==> src/rtl/data_port_arb_pkg.sv <==
// Shared types and constants for the data port arbiter.
// Optional feature macro: DATA_PORT_ARB_STATS_EN (per-requester beat counters).
package data_port_arb_pkg;

    typedef enum logic [0:0] {
        IDLE  = 1'b0,
        BURST = 1'b1
    } arb_state_e;

    localparam int DEF_N_REQ     = 4;
    localparam int DEF_DATA_W    = 8;
    localparam int DEF_MAX_BURST = 4;
    localparam int STAT_W        = 16;
    localparam int BEAT_CNT_W    = 4;

    // Index width that stays legal for a single requester.
    function automatic int idx_w(input int n);
        return (n > 1) ? $clog2(n) : 1;
    endfunction

endpackage

==> src/rtl/data_port_arb_rr_picker.sv <==
// Combinational round-robin picker: first set request at or after rr_ptr, wrapping.
module rr_picker
    import data_port_arb_pkg::*;
#(
    parameter int N_REQ = DEF_N_REQ
) (
    input  logic [N_REQ-1:0]        req,
    input  logic [idx_w(N_REQ)-1:0] rr_ptr,
    output logic [idx_w(N_REQ)-1:0] winner,
    output logic                    found
);

    localparam int IDX_W = idx_w(N_REQ);

    int unsigned idx;

    // Scan from the farthest candidate back to rr_ptr so the nearest one wins.
    always_comb begin
        winner = '0;
        found  = 1'b0;
        idx    = 0;
        for (int i = N_REQ - 1; i >= 0; i--) begin
            idx = (int'(rr_ptr) + i) % N_REQ;
            if (req[IDX_W'(idx)]) begin
                winner = IDX_W'(idx);
                found  = 1'b1;
            end
        end
    end

endmodule

==> src/rtl/data_port_arb.sv <==
// Round-robin arbiter sharing one registered data port among N_REQ bursting requesters.
// Optional feature macro: DATA_PORT_ARB_STATS_EN (per-requester beat counters).
//
// state | meaning
// IDLE  | no owner; pick a winner, no beat moves this cycle
// BURST | grant_id owns the port until last beat or MAX_BURST beats
module data_port_arb
    import data_port_arb_pkg::*;
#(
    parameter int N_REQ     = DEF_N_REQ,
    parameter int DATA_W    = DEF_DATA_W,
    parameter int MAX_BURST = DEF_MAX_BURST
) (
    input  logic                               clk,
    input  logic                               rst,
    input  logic [N_REQ-1:0]                   req_valid,
    input  logic [N_REQ-1:0][DATA_W-1:0]       req_data,
    input  logic [N_REQ-1:0]                   req_last,
    output logic [N_REQ-1:0]                   req_ready,
    output logic                               out_valid,
    output logic [DATA_W-1:0]                  out_data,
    input  logic                               out_ready,
    output logic [idx_w(N_REQ)-1:0]            grant_id,
    output logic                               busy,
    output logic [N_REQ-1:0][STAT_W-1:0]       stat_beats
);

    localparam int IDX_W = idx_w(N_REQ);

    arb_state_e              state, state_nxt;
    logic [IDX_W-1:0]        rr_ptr;
    logic [BEAT_CNT_W-1:0]   beat_cnt;
    logic [IDX_W-1:0]        pick_winner;
    logic                    pick_found;
    logic                    xfer;
    logic                    burst_end;

    rr_picker #(.N_REQ(N_REQ)) u_picker (
        .req    (req_valid),
        .rr_ptr (rr_ptr),
        .winner (pick_winner),
        .found  (pick_found)
    );

    // Ready is withheld while reset is asserted so no beat is accepted that cycle.
    always_comb begin
        req_ready = '0;
        if (state == BURST && !rst) begin
            req_ready[grant_id] = !out_valid || out_ready;
        end
    end

    assign xfer      = (state == BURST) && req_valid[grant_id] && req_ready[grant_id];
    assign burst_end = xfer && (req_last[grant_id] ||
                                beat_cnt == BEAT_CNT_W'(MAX_BURST - 1));
    assign busy      = (state == BURST);

    always_comb begin
        state_nxt = state;
        case (state)
            IDLE:    if (pick_found) state_nxt = BURST;
            BURST:   if (burst_end)  state_nxt = IDLE;
            default: state_nxt = IDLE;
        endcase
    end

    always_ff @(posedge clk) begin
        if (rst) begin
            state <= IDLE;
        end else begin
            state <= state_nxt;
        end
    end

    always_ff @(posedge clk) begin
        if (rst) begin
            rr_ptr    <= '0;
            beat_cnt  <= '0;
            grant_id  <= '0;
            out_valid <= 1'b0;
            out_data  <= '0;
        end else begin
            if (xfer) begin
                out_valid <= 1'b1;
                out_data  <= req_data[grant_id];
            end else if (out_ready) begin
                out_valid <= 1'b0;
            end

            if (state == IDLE && pick_found) begin
                grant_id <= pick_winner;
                beat_cnt <= '0;
            end else if (xfer) begin
                beat_cnt <= beat_cnt + BEAT_CNT_W'(1);
            end

            if (burst_end) begin
                rr_ptr <= (grant_id == IDX_W'(N_REQ - 1)) ? '0 : grant_id + IDX_W'(1);
            end
        end
    end

`ifdef DATA_PORT_ARB_STATS_EN
    logic [N_REQ-1:0][STAT_W-1:0] stat_cnt;

    always_ff @(posedge clk) begin
        if (rst) begin
            stat_cnt <= '0;
        end else if (xfer && stat_cnt[grant_id] != {STAT_W{1'b1}}) begin
            stat_cnt[grant_id] <= stat_cnt[grant_id] + STAT_W'(1);
        end
    end

    assign stat_beats = stat_cnt;
`else
    assign stat_beats = '0;
`endif

endmodule
==> config.mk <==
export PLATFORM = asap7
export DESIGN_NAME = data_port_arb
export DESIGN_NICKNAME = d
export VERILOG_FILES = /design/src/rtl/data_port_arb_pkg.sv /design/src/rtl/data_port_arb_rr_picker.sv /design/src/rtl/data_port_arb.sv
export SDC_FILE = /design/constraint.sdc
export NUM_CORES = 1
export LEC_CHECK = 0
export BUFFER_PORTS_ARGS = -buffer_cell BUFx2_ASAP7_75t_R
export CAP_MARGIN = 40
export CORE_ASPECT_RATIO = 0.75
export CORE_MARGIN = 1
export CORE_UTILIZATION = 41
export CORNER = BC
export DETAILED_ROUTE_END_ITERATION = 10
export PLACE_DENSITY = 0.75
export SYNTH_ARGS = -nofsm -noshare
export SYNTH_HDL_FRONTEND = slang
export SYNTH_HIERARCHICAL = 1
export SYNTH_MINIMUM_KEEP_SIZE = 0
export SYNTH_SLANG_ARGS = --single-unit
==> constraint.sdc <==
# times in ps, capacitances in fF
create_clock -name clk -period 440 [get_ports clk]
set_input_delay 44 -clock clk [delete_from_list [all_inputs] [get_ports clk]]
set_output_delay 44 -clock clk [all_outputs]
set_load 1 [all_outputs]
==> results of run 1 <==
==> synth_stat cells, drive strengths merged <==
master / count
OA21: 2
AO211: 1
BUF: 74
TIELO: 1
OA211: 34
XNOR2: 1
DFFHQN: 18
AO33: 1
OR4: 1
NOR3: 1
OA22: 1
OR5: 1
NAND2: 25
AND3: 7
INV: 36
AO21: 6
OR2: 2
OR3: 3
AOI21: 1
XOR2: 1
NOR2: 2
AND2: 3
OAI21: 10
==> registers in the layout (all words and copies together), names as in the netlist <==
signal     cells
beat_cnt       4
out_data       8
grant_id       2
busy           1
out_valid      1
rr_ptr         2
==> cells by family (layout without fill, tap and decap cells) <==
logic type | Yosys count | in the layout | synth area share (%)
buf+inv | 110 | 98 | 30.6
compound gates | 56 | 56 | 27.7
simple gates | 45 | 45 | 17.9
flops | 18 | 18 | 22.3
xor+xnor | 2 | 2 | 1.36
other cells | 1 | 64 | 0.186
==> tightest hold or removal path, delay by kind of cell <==
kind | cells | cell delay (ps)
AOI/OAI and AO/OA | 1 | 14
buffers and inverters | 1 | 11
and+or+nand+nor | 1 | 7
==> layer usage <==
layer	vias to the layer above	wire length, um
M1	733	-
M2	890	164
M4	84	75
M7	-	0
M5	0	52
M3	189	218
M6	0	0
==> worst max path at each step <==
stage,slack (ps),depth (start not counted),startpoint,endpoint
floorplan,258,5,grant_id[0]$_SDFFE_PP0P_,beat_cnt[3]$_SDFFE_PP0P_
global placement,177,5,grant_id[0]$_SDFFE_PP0P_,beat_cnt[0]$_SDFFE_PP0P_
detailed placement,176,5,grant_id[0]$_SDFFE_PP0P_,beat_cnt[0]$_SDFFE_PP0P_
CTS,179,5,grant_id[0]$_SDFFE_PP0P_,beat_cnt[0]$_SDFFE_PP0P_
global route,167,5,grant_id[0]$_SDFFE_PP0P_,beat_cnt[0]$_SDFFE_PP0P_
finish,176,5,grant_id[0]$_SDFFE_PP0P_,beat_cnt[0]$_SDFFE_PP0P_
==> cells in the final DEF, fill, tap and decap left out <==
cell type and n:
TIELOx1 64, DFFHQNx1 18, OR4x1 1, OR5x1 1, OAI21x1 10, NAND2x1 25
AO33x2 1, INVx1 35, OR2x2 2, AND3x1 6, AO211x2 1, OA22x2 1
XOR2x2 1, AOI21x1 1, OA211x2 34, AO21x1 6, INVx2 1, BUFx2 61
NOR2x1 2, XNOR2x2 1, BUFx3 1, OA21x2 2, AND2x2 3, OR3x1 3
AND3x2 1, NOR3x2 1
==> metrics by stage <==
stage | utilization [%] | instance area (sq um) | cells
detailed placement | 48.7 | 26.3 | 326
global route | 49.1 | 26.5 | 329
global placement | 48.7 | 26.3 | 326
floorplan | - | 26.3 | 295
finish | 49.1 | 26.5 | 329
CTS | 49.1 | 26.5 | 329
==> power by group <==
| group | total, mW | internal, mW | switching, mW |
|---|---|---|---|
| Combinational | 0.0629 | 0.0312 | 0.0317 |
| Clock | 0.0291 | 0.00935 | 0.0198 |
| Sequential | 0.0714 | 0.0672 | 0.00420 |
==> layout make-up <==
type                       instances  area (sq um)  area share [%]
multi-input combinational        103          11.0            41.5
sequential                        18          5.25            19.8
timing repair buffer              59          4.32            16.3
tie                               64          2.80            10.5
inverter                          36          1.59            5.99
tap                               46          1.34            5.05
clock buffer                       3         0.219           0.824
==> summary.md, run 1 <==
| Metric | Value |
|---|---|
| I/O pin total | 123 |
| Worst Path Class, Setup | flip-flop to flip-flop |
| Gr usage total | 6.80% |
| WHS | 29.0 ps |
| Sum Neg Setup Slack | 0 ps |
| CP arrival | 291 ps |
| Slowest stage delay, CP | 73 ps |
| PD cells | 6160 nW/um^2 |
| CTS buffer count | 3 |
| Tcrit/Tclk final | 59.9% |
| Clk root buf | BUFx2 |
| Diode count | 0 |
| Hold path start | out_ready |
| Number of global-route vias before repair | 1,868 |
| Hold/Removal Path Class | input pin to flip-flop |
| GR Util M3 | 12.5% |
| Slew headroom | 74.8% |
| Core Box Area | 54.0 sq um |
| Tot Pwr | 0.163 mW |
| Sequential-to-total area share from yosys stat | 22.3% |
| Crit path buffers/inverters | 1 |
| Starting Density | 43.6% |
| Cells after synthesis | 232 |
| Final Hold Fails | 0 |
| Status | complete, no violations |
| Placer Congestion | 0.511 |
| Vias | 1,896 |
| Hold Buf Count CTS | 0 |
| Post-synthesis cell area | 23.5 sq um |
| Row count | 23 |
| DR iter-0 viols | 26 |
| Max Fclk | 3790 MHz |
| Nets | 328 |
| Crit Path Max Fanout | 21 |
| Worst path top cell family by delay | flip-flops |
| Slew @ Worst Pin | 80.6 ps |
| Die Wd | 10.7 um |
| Die Ht | 8.56 um |
| WL/cell | 1.55 um |
| Routed wire length | 510 um |
| Max IR drop VDD | 1.75 mV |
| Top post-synthesis cells by area | DFFHQNx1 22%, BUFx2 21%, OA211x2 17%, NAND2x1 9.3%, INVx1 6.5% |
| Clock skew | 3.38 ps |
| Critical Path Slowest Stage Cell | DFFHQNx1 |
| Worst skew pair latency | 34 ps |
| Post_cts resized | 0 |
| Area Growth Syn to Fin | 12.8% |
| Setup crit end kind | flip-flop |
| Max Slew Vio Count | 0 |
| Largest net degree at the start of global routing | 32 |
| Via-to-Cell Ratio | 5.76 |
| RR Startpoint | grant_id[0]$_SDFFE_PP0P_ |
| Post-route antenna net violation count | 0 |
| Minimum clock period | 264 ps |
| Dpl hpwl | 432 um |
| Maxcap violations | 0 |
| First-pass GRT wire length | 810 um |
| Postcts setup bufs | 0 |
| Grt M4 use | 4.27% |
| FILL cells | 333 |
| M2 Use GR | 13.2% |
| Critical R2R Capture | beat_cnt[0]$_SDFFE_PP0P_ |
| Setup WS post-layout | 176 ps |
| Hold depth | 3 |
| Cell type with the largest total area after synthesis | DFFHQNx1 |
| Share of layout cells above drive strength 1 | 39.2% |
| RSZ-0062 raised after global routing | no |
| Synth top area share | 22.3% |
| Min-Delay Endpoint | out_valid$_SDFFE_PP0P_ |
| Average size of a mapped cell | 0.101 sq um |
| DRC viols | 0 |
| First-pass iteration count of the detailed router | 3 |
| R2r setup slk | 176 ps |
| Final-report setup violation count | 0 |
| FF+latch count, synth | 18 |
| Yosys cell types | 28 |
| IO Port Bufs | 58 |
| Reg2Reg Depth | 5 |
| Leak pwr | 14.3 nW |
| H-tree depth | 1 |
| Clock sink count | 18 |
| GRT Residual Overflow | 0 |
| Syn. warnings | 33 |
| Startpoint type of the worst setup path | flip-flop |
| Crit path cell chain | INVx1 > OA211x2 > NOR3x2 > XNOR2x2 > AND2x2 |
| Global routing's busiest layer | M2 |
| CTS tree | done |
| Die area | 92.0 sq um |
| CP required | 467 ps |
| Worst-path clk slew | 24 ps |
| Place WS | 176 ps |
| CTS max path bufs | 2 |
(Power assumes the default switching activity.)
==> inputs of run 2 (changes only) <==
--- a/config.mk
+++ b/config.mk
@@ -5,6 +5,7 @@
 export SDC_FILE = /design/constraint.sdc
 export NUM_CORES = 1
 export LEC_CHECK = 0
+export ABC_AREA = 1
 export BUFFER_PORTS_ARGS = -buffer_cell BUFx2_ASAP7_75t_R
 export CAP_MARGIN = 40
 export CORE_ASPECT_RATIO = 0.75
==> constraint.sdc (replaced) <==
# times in ps, capacitances in fF
create_clock -name clk -period 230 [get_ports clk]
set_input_delay 23 -clock clk [delete_from_list [all_inputs] [get_ports clk]]
set_output_delay 23 -clock clk [all_outputs]
set_load 1 [all_outputs]
==> run 2 against run 1 <==
  * Sequential cell count unchanged
  * Largest power group is now combinational cells
  * Synthesized cell count grew 17%
  * Routed wire length increased by 16%
  * Via count up 15%
  * Final cell count up 17%
  * First-iteration DRC count grew 42%
  * Critical path depth fell by 1
  * Largest cell class unchanged
  * Combinational power rose to 3.1 times the previous value
  * Setup slack worse by 170 ps
  * Non-clock buffer count rose by 8
  * Clock power is 130% higher
  * Highest routed layer unchanged
==> summary.md, run 2 <==
| Metric | Value |
|---|---|
| Cells after synthesis | 271 |
| WL/cell | 1.54 um |
| Most common cell in the netlist | BUFx2 |
| Dpl hpwl | 520 um |
| Syn. warnings | 33 |
| Number of global-route vias before repair | 2,199 |
| Reg2Reg Depth | 10 |
| Synth top area share | 18.5% |
| Tcrit/Tclk final | 95.5% |
| CTS tree | done |
| FILL cells | 390 |
| Average size of a mapped cell | 0.105 sq um |
| R2r setup slk | 19 ps |
| Nets | 377 |
| First-pass GRT wire length | 943 um |
| Main flop type after synthesis | DFFHQNx1 |
| Cell type with the largest total area after synthesis | DFFHQNx1 |
| Share of layout cells above drive strength 1 | 28.5% |
| Startpoint type of the worst setup path | flip-flop |
| Leak pwr | 18.5 nW |
| Yosys cell types | 30 |
| CTS buffer count | 3 |
| Logic pwr share | 47.8% |
| Commonest cells after routing, fill and taps aside | 64 x TIELOx1, 61 x BUFx2, 32 x INVx1 |
| H-tree depth | 1 |
| WHS | 9.91 ps |
| Sum Neg Setup Slack | 0 ps |
| Crit Path Max Fanout | 10 |
| RSZ-0062 raised after global routing | no |
| Slew @ Worst Pin | 62.0 ps |
| Clk pwr share | 16.6% |
| CP required | 207 ps |
| Gr usage total | 6.67% |
| Post_cts resized | 0 |
| Status | complete, no violations |
| CP arrival | 197 ps |
| Max Slew Vio Count | 0 |
| IO Port Bufs | 58 |
| Postcts setup bufs | 0 |
| Post-synthesis cell area | 28.4 sq um |
| Largest register by flop count | out_data |
| Tot Pwr | 0.405 mW |
| Sw frac | 40.4% |
| Via-to-Cell Ratio | 5.67 |
| Largest regs | out_data (8), beat_cnt (4) |
| Row count | 26 |
| DR iter-0 viols | 37 |
| PD cells | 12,600 nW/um^2 |
| DRC viols | 0 |
| Hold/Removal Path Class | input pin to flip-flop |
| Asr flop ratio synth | 0% |
| Area Growth Syn to Fin | 13.1% |
| GRT Residual Overflow | 0 |
| FF+latch count, synth | 18 |
| Hold Buf Count CTS | 0 |
| Layout Cells excl Fill | 385 |
| Worst Path Class, Setup | flip-flop to output port |
| Top post-synthesis cells by area | DFFHQNx1 18%, BUFx2 17%, NAND2x1 8.3%, AOI22x1 8.2%, OAI21x1 6.2% |
| Max IR drop VDD | 3.64 mV |
| Slew headroom | 80.6% |
| Largest net degree at the start of global routing | 15 |
| Maxcap violations | 0 |
| Final Hold Fails | 0 |
| I/O pin total | 123 |
| Routed wire length | 594 um |
| Hold depth | 2 |
| Worst-path clk slew | 25 ps |
| Vias | 2,183 |
| Top cells by count, synth | 65 x BUFx2, 32 x INVx1, 27 x NAND2x1 |
| CTS max path bufs | 2 |
| Die area | 107 sq um |
| Diode count | 0 |
| Hold path start | rst |
| Post-route antenna net violation count | 0 |
| Min-Delay Endpoint | out_valid$_SDFFE_PP0P_ |
| Sw power | 0.164 mW |
| Minimum clock period | 220 ps |
| Max FFs per register | 8 |
| Final-report setup violation count | 0 |
| Die Wd | 11.6 um |
| RR Startpoint | rr_ptr[0]$_SDFFE_PP0P_ |
| Starting Density | 42.4% |
| Critical R2R Capture | beat_cnt[1]$_SDFFE_PP0P_ |
| Clock skew | 3.33 ps |
| First-pass iteration count of the detailed router | 4 |
| Die Ht | 9.21 um |
| Setup crit end kind | output port |
| Placer Congestion | 0.550 |
| Placed Cells | 381 |
| Worst skew pair latency | 34 ps |
| Sequential-to-total area share from yosys stat | 18.5% |
| Clk root buf | BUFx2 |
| Place WS | 17.3 ps |
| Max Fclk | 4550 MHz |
| P_int | 0.242 mW |
| Clock sink count | 18 |
| Register share of total power | 35.6% |
| Setup WS post-layout | 10.4 ps |
| Commonest non-fill, non-tap cell in the layout | TIELOx1 |
| Core Box Area | 67.1 sq um |
-- run 2: cell count changes after synthesis, sizes merged, moves of 5 or more --
cell   change
AND3       +7
AO21       +7
AOI21     +11
AOI22     +16
NAND2      +7
NOR2      +21
OA211     -34
OAI21      +5
-- run 2: worst max path at each step --
stage,start,end,depth (start not counted)
2_1_floorplan,rr_ptr[0]$_SDFFE_PP0P_,beat_cnt[1]$_SDFFE_PP0P_,10
3_3_place_gp,rr_ptr[0]$_SDFFE_PP0P_,beat_cnt[1]$_SDFFE_PP0P_,10
3_5_place_dp,rr_ptr[0]$_SDFFE_PP0P_,beat_cnt[1]$_SDFFE_PP0P_,10
4_1_cts,grant_id[0]$_SDFFE_PP0P_,req_ready[0],4
5_1_grt,grant_id[0]$_SDFFE_PP0P_,req_ready[0],4
6_report,grant_id[0]$_SDFFE_PP0P_,req_ready[0],4
-- run 2: cell type report --
class | count | area, sq um | share of cell area, %
multi-input cells | 144 | 15.6 | 48.5
flip-flops and latches | 18 | 5.25 | 16.3
repair buffers | 67 | 5.02 | 15.6
tie cells | 64 | 2.80 | 8.71
inverters | 36 | 1.65 | 5.12
well taps | 52 | 1.52 | 4.72
clock buffers | 4 | 0.335 | 1.04
-- run 2: metal layers --
| layer | vias up | global-route usage [%] | wire, um |
|---|---|---|---|
| M2 | 1065 | 13.2 | 205 |
| M7 | - | 0 | 0 |
| M6 | 0 | 0 | 0 |
| M4 | 85 | 3.78 | 69 |
| M1 | 856 | - | - |
| M5 | 0 | 2.79 | 55 |
| M3 | 177 | 12.9 | 264 |
-- run 2: power groups by stage --
| stage | Sequential [mW] | Combinational, mW | Clock [mW] |
|---|---|---|---|
| 2_1_floorplan | 0.145 | 0.180 | 0 |
| 3_3_place_gp | 0.149 | 0.191 | 0 |
| 6_report | 0.144 | 0.194 | 0.0673 |
| 5_1_grt | 0.145 | 0.203 | 0.0718 |
| 3_5_place_dp | 0.149 | 0.193 | 0 |
| 4_1_cts | 0.144 | 0.193 | 0.0682 |
-- run 2: cell families (layout without fill, tap and decap cells) --
family	count (synthesis)	after routing	share of synthesized area [%]
AOI/OAI and AO/OA	59	59	24.6
xor gates and xnor gates	3	3	1.79
buffers and inverters	108	107	26.6
DFF	18	18	18.5
other	1	64	0.154
and+or+nand+nor	82	82	28.5
-- run 2: through the flow --
stage                     cell area, sq um  util [%]
after floorplan                       31.2         -
after global placement                31.8      47.4
after detailed placement              31.8      47.4
after CTS                             32.1      47.9
after global routing                  32.1      47.9
final                                 32.1      47.9
-- run 2: worst max-delay path, cell delays in order (launching register included) --
cell	delay, ps
DFFHQNx1	65
BUFx3	27
AND2x2	32
AND3x1	21
BUFx2	14
==> inputs of run 3 (changes only) <==
--- a/config.mk
+++ b/config.mk
@@ -6,14 +6,15 @@
 export NUM_CORES = 1
 export LEC_CHECK = 0
 export ABC_AREA = 1
-export BUFFER_PORTS_ARGS = -buffer_cell BUFx2_ASAP7_75t_R
 export CAP_MARGIN = 40
 export CORE_ASPECT_RATIO = 0.75
-export CORE_MARGIN = 1
+export CORE_MARGIN = 1.5
 export CORE_UTILIZATION = 41
 export CORNER = BC
+export CTS_BUF_LIST = BUFx16f_ASAP7_75t_R
 export DETAILED_ROUTE_END_ITERATION = 10
-export PLACE_DENSITY = 0.75
+export DONT_BUFFER_PORTS = 1
+export PLACE_DENSITY = 0.58
 export SYNTH_ARGS = -nofsm -noshare
 export SYNTH_HDL_FRONTEND = slang
 export SYNTH_HIERARCHICAL = 1
==> run 3 against run 2 <==
  * Core utilization is 5.3 points lower
  * Largest cell class unchanged
  * Non-clock buffer count is 59 lower
  * Combinational power is 16% lower
  * Critical endpoint is now beat_cnt[1]$_SDFFE_PP0P_
  * Hold slack worse by 5.7 ps
  * Routed wire length is 7.4% higher
==> summary.md, run 3 (synthesized netlist as in run 2, its figures left out) <==
| Metric | Value |
|---|---|
| Post_cts resized | 0 |
| CP arrival | 227 ps |
| Number of global-route vias before repair | 1,862 |
| CTS tree | done |
| DRC viols | 0 |
| Status | complete, no violations |
| Largest net degree at the start of global routing | 14 |
| Via-to-Cell Ratio | 5.96 |
| Hold Buf Count CTS | 1 |
| Max Fclk | 4800 MHz |
| Max FFs per register | 8 |
| Sum Neg Setup Slack | 0 ps |
| WL/cell | 1.96 um |
| Largest register by flop count | out_data |
| Commonest non-fill, non-tap cell in the layout | TIELOx1 |
| Tcrit/Tclk final | 90.5% |
| Starting Density | 42.4% |
| Startpoint type of the worst setup path | flip-flop |
| Slowest stage delay, CP | 35 ps |
| Dpl hpwl | 548 um |
| Leak pwr | 16.4 nW |
| Nets | 318 |
| Diode count | 0 |
| I/O pin total | 123 |
| Crit Path Max Fanout | 5 |
| Vias | 1,942 |
| Worst-path clk slew | 8 ps |
| Crit path cell chain | INVx1 > BUFx3 > NAND2x2 > OAI21x1 > OR4x1 > AND2x2 > NOR2x1 > INVx1 > AO21x1 > NOR2x1 |
| CP required | 249 ps |
| Largest regs | out_data (8), beat_cnt (4) |
| Routed wire length | 638 um |
| Hold/Removal Path Class | input pin to flip-flop |
| Postcts setup bufs | 0 |
| PD cells | 16,700 nW/um^2 |
| First-pass iteration count of the detailed router | 2 |
| Gr usage total | 5.72% |
| Commonest cells after routing, fill and taps aside | 64 x TIELOx1, 32 x INVx1, 27 x NAND2x1 |
| CTS max path bufs | 2 |
| Clock skew | 1.00 ps |
| Crit path buffers/inverters | 3 |
| Row count | 26 |
| CTS buffer count | 3 |
| GRT Residual Overflow | 0 |
| Max Slew Vio Count | 0 |
| Maxcap violations | 0 |
| Placer Congestion | 0.526 |
| Die area | 129 sq um |
| Setup WS post-layout | 21.8 ps |
| First-pass GRT wire length | 938 um |
| Critical Path Slowest Stage Cell | DFFHQNx1 |
| H-tree depth | 1 |
| Worst skew pair latency | 28 ps |
| Place WS | 18.2 ps |
| Worst Path Class, Setup | flip-flop to flip-flop |
| RSZ-0062 raised after global routing | no |
| Share of the core filled with cells | 42.6% |
| Setup crit end kind | flip-flop |
| Clk root buf | BUFx16f |
| Worst path top cell family by delay | simple AND/OR/NAND/NOR gates |
| IO Port Bufs | 0 |
| Share of layout cells above drive strength 1 | 13.1% |
| Slew headroom | 73.9% |
| Core Box Area | 67.1 sq um |
| FILL cells | 395 |
| Final-report setup violation count | 0 |
| Post-route antenna net violation count | 0 |
| Max IR drop VDD | 4.91 mV |
| Die Ht | 10.2 um |
| Area Growth Syn to Fin | 0.461% |
| Final Hold Fails | 0 |
| Die Wd | 12.6 um |
| Clock sink count | 18 |
| Minimum clock period | 208 ps |
| Slew @ Worst Pin | 83.4 ps |
| DR iter-0 viols | 29 |
[run 3: cell types whose count changed in the layout (fill, tap and decap cells not counted), sizes merged]
cell	previous run	this run
INV	36	37
BUF	71	11
[run 3: through the flow]
step / cells / instance area [sq um] / power [mW] / hold WS (ps)
2_1_floorplan: 334 / 31.2 / 0.326 / 30.1
3_3_place_gp: 321 / 27.5 / 0.308 / 20.2
3_5_place_dp: 321 / 27.5 / 0.308 / 20.2
4_1_cts: 326 / 28.6 / 0.477 / 3.42
5_1_grt: 326 / 28.6 / 0.490 / 3.80
6_report: 326 / 28.6 / 0.476 / 4.24
[run 3: area by class of cell]
cell class,instances,area (sq um),share of cell area (%)
well taps,52,1.52,5.31
tie cells,64,2.80,9.80
clock buffers,3,0.962,3.37
flip-flops and latches,18,5.25,18.4
inverters,36,1.65,5.77
multi-input cells,144,15.6,54.6
clock inverters,1,0.0583,0.204
repair buffers,8,0.744,2.60
[run 3: power by group]
group / total [mW] / internal, mW / switching (mW)
combinational: 0.163 / 0.0577 / 0.105
sequential: 0.145 / 0.137 / 0.00764
clock: 0.169 / 0.120 / 0.0486
total: 0.476 / 0.315 / 0.161
[run 3: worst reg2reg max path: stages, from the launching register on]
cell      delay (ps)
DFFHQNx1          35
INVx1             12
BUFx3             23
NAND2x2           12
OAI21x1           15
OR4x1             31
AND2x2            17
NOR2x1            13
INVx1             13
AO21x1            19
NOR2x1             8
[run 3: worst paths after layout]
check / cells after the start / startpoint / slack [ps] / to
worst max-delay path: 10 / rr_ptr[0]$_SDFFE_PP0P_ / 22 / beat_cnt[1]$_SDFFE_PP0P_
worst min-delay path: 2 / rst / 4 / out_data[7]$_SDFFE_PP0P_
worst max register to register: 10 / rr_ptr[0]$_SDFFE_PP0P_ / 22 / beat_cnt[1]$_SDFFE_PP0P_
worst min register to register: 2 / out_data[5]$_SDFFE_PP0P_ / 48 / out_data[5]$_SDFFE_PP0P_
[run 3: layer usage]
| layer | track usage (%) | up-vias | part of all wire [%] | wire length (um) |
|---|---|---|---|---|
| M3 | 9.64 | 170 | 38 | 242 |
| M7 | 0 | - | 0 | 0 |
| M6 | 0 | 0 | 0 | 0 |
| M1 | - | 739 | - | - |
| M4 | 3.42 | 75 | 12 | 74 |
| M2 | 12.3 | 958 | 38 | 244 |
| M5 | 2.85 | 0 | 12 | 76 |
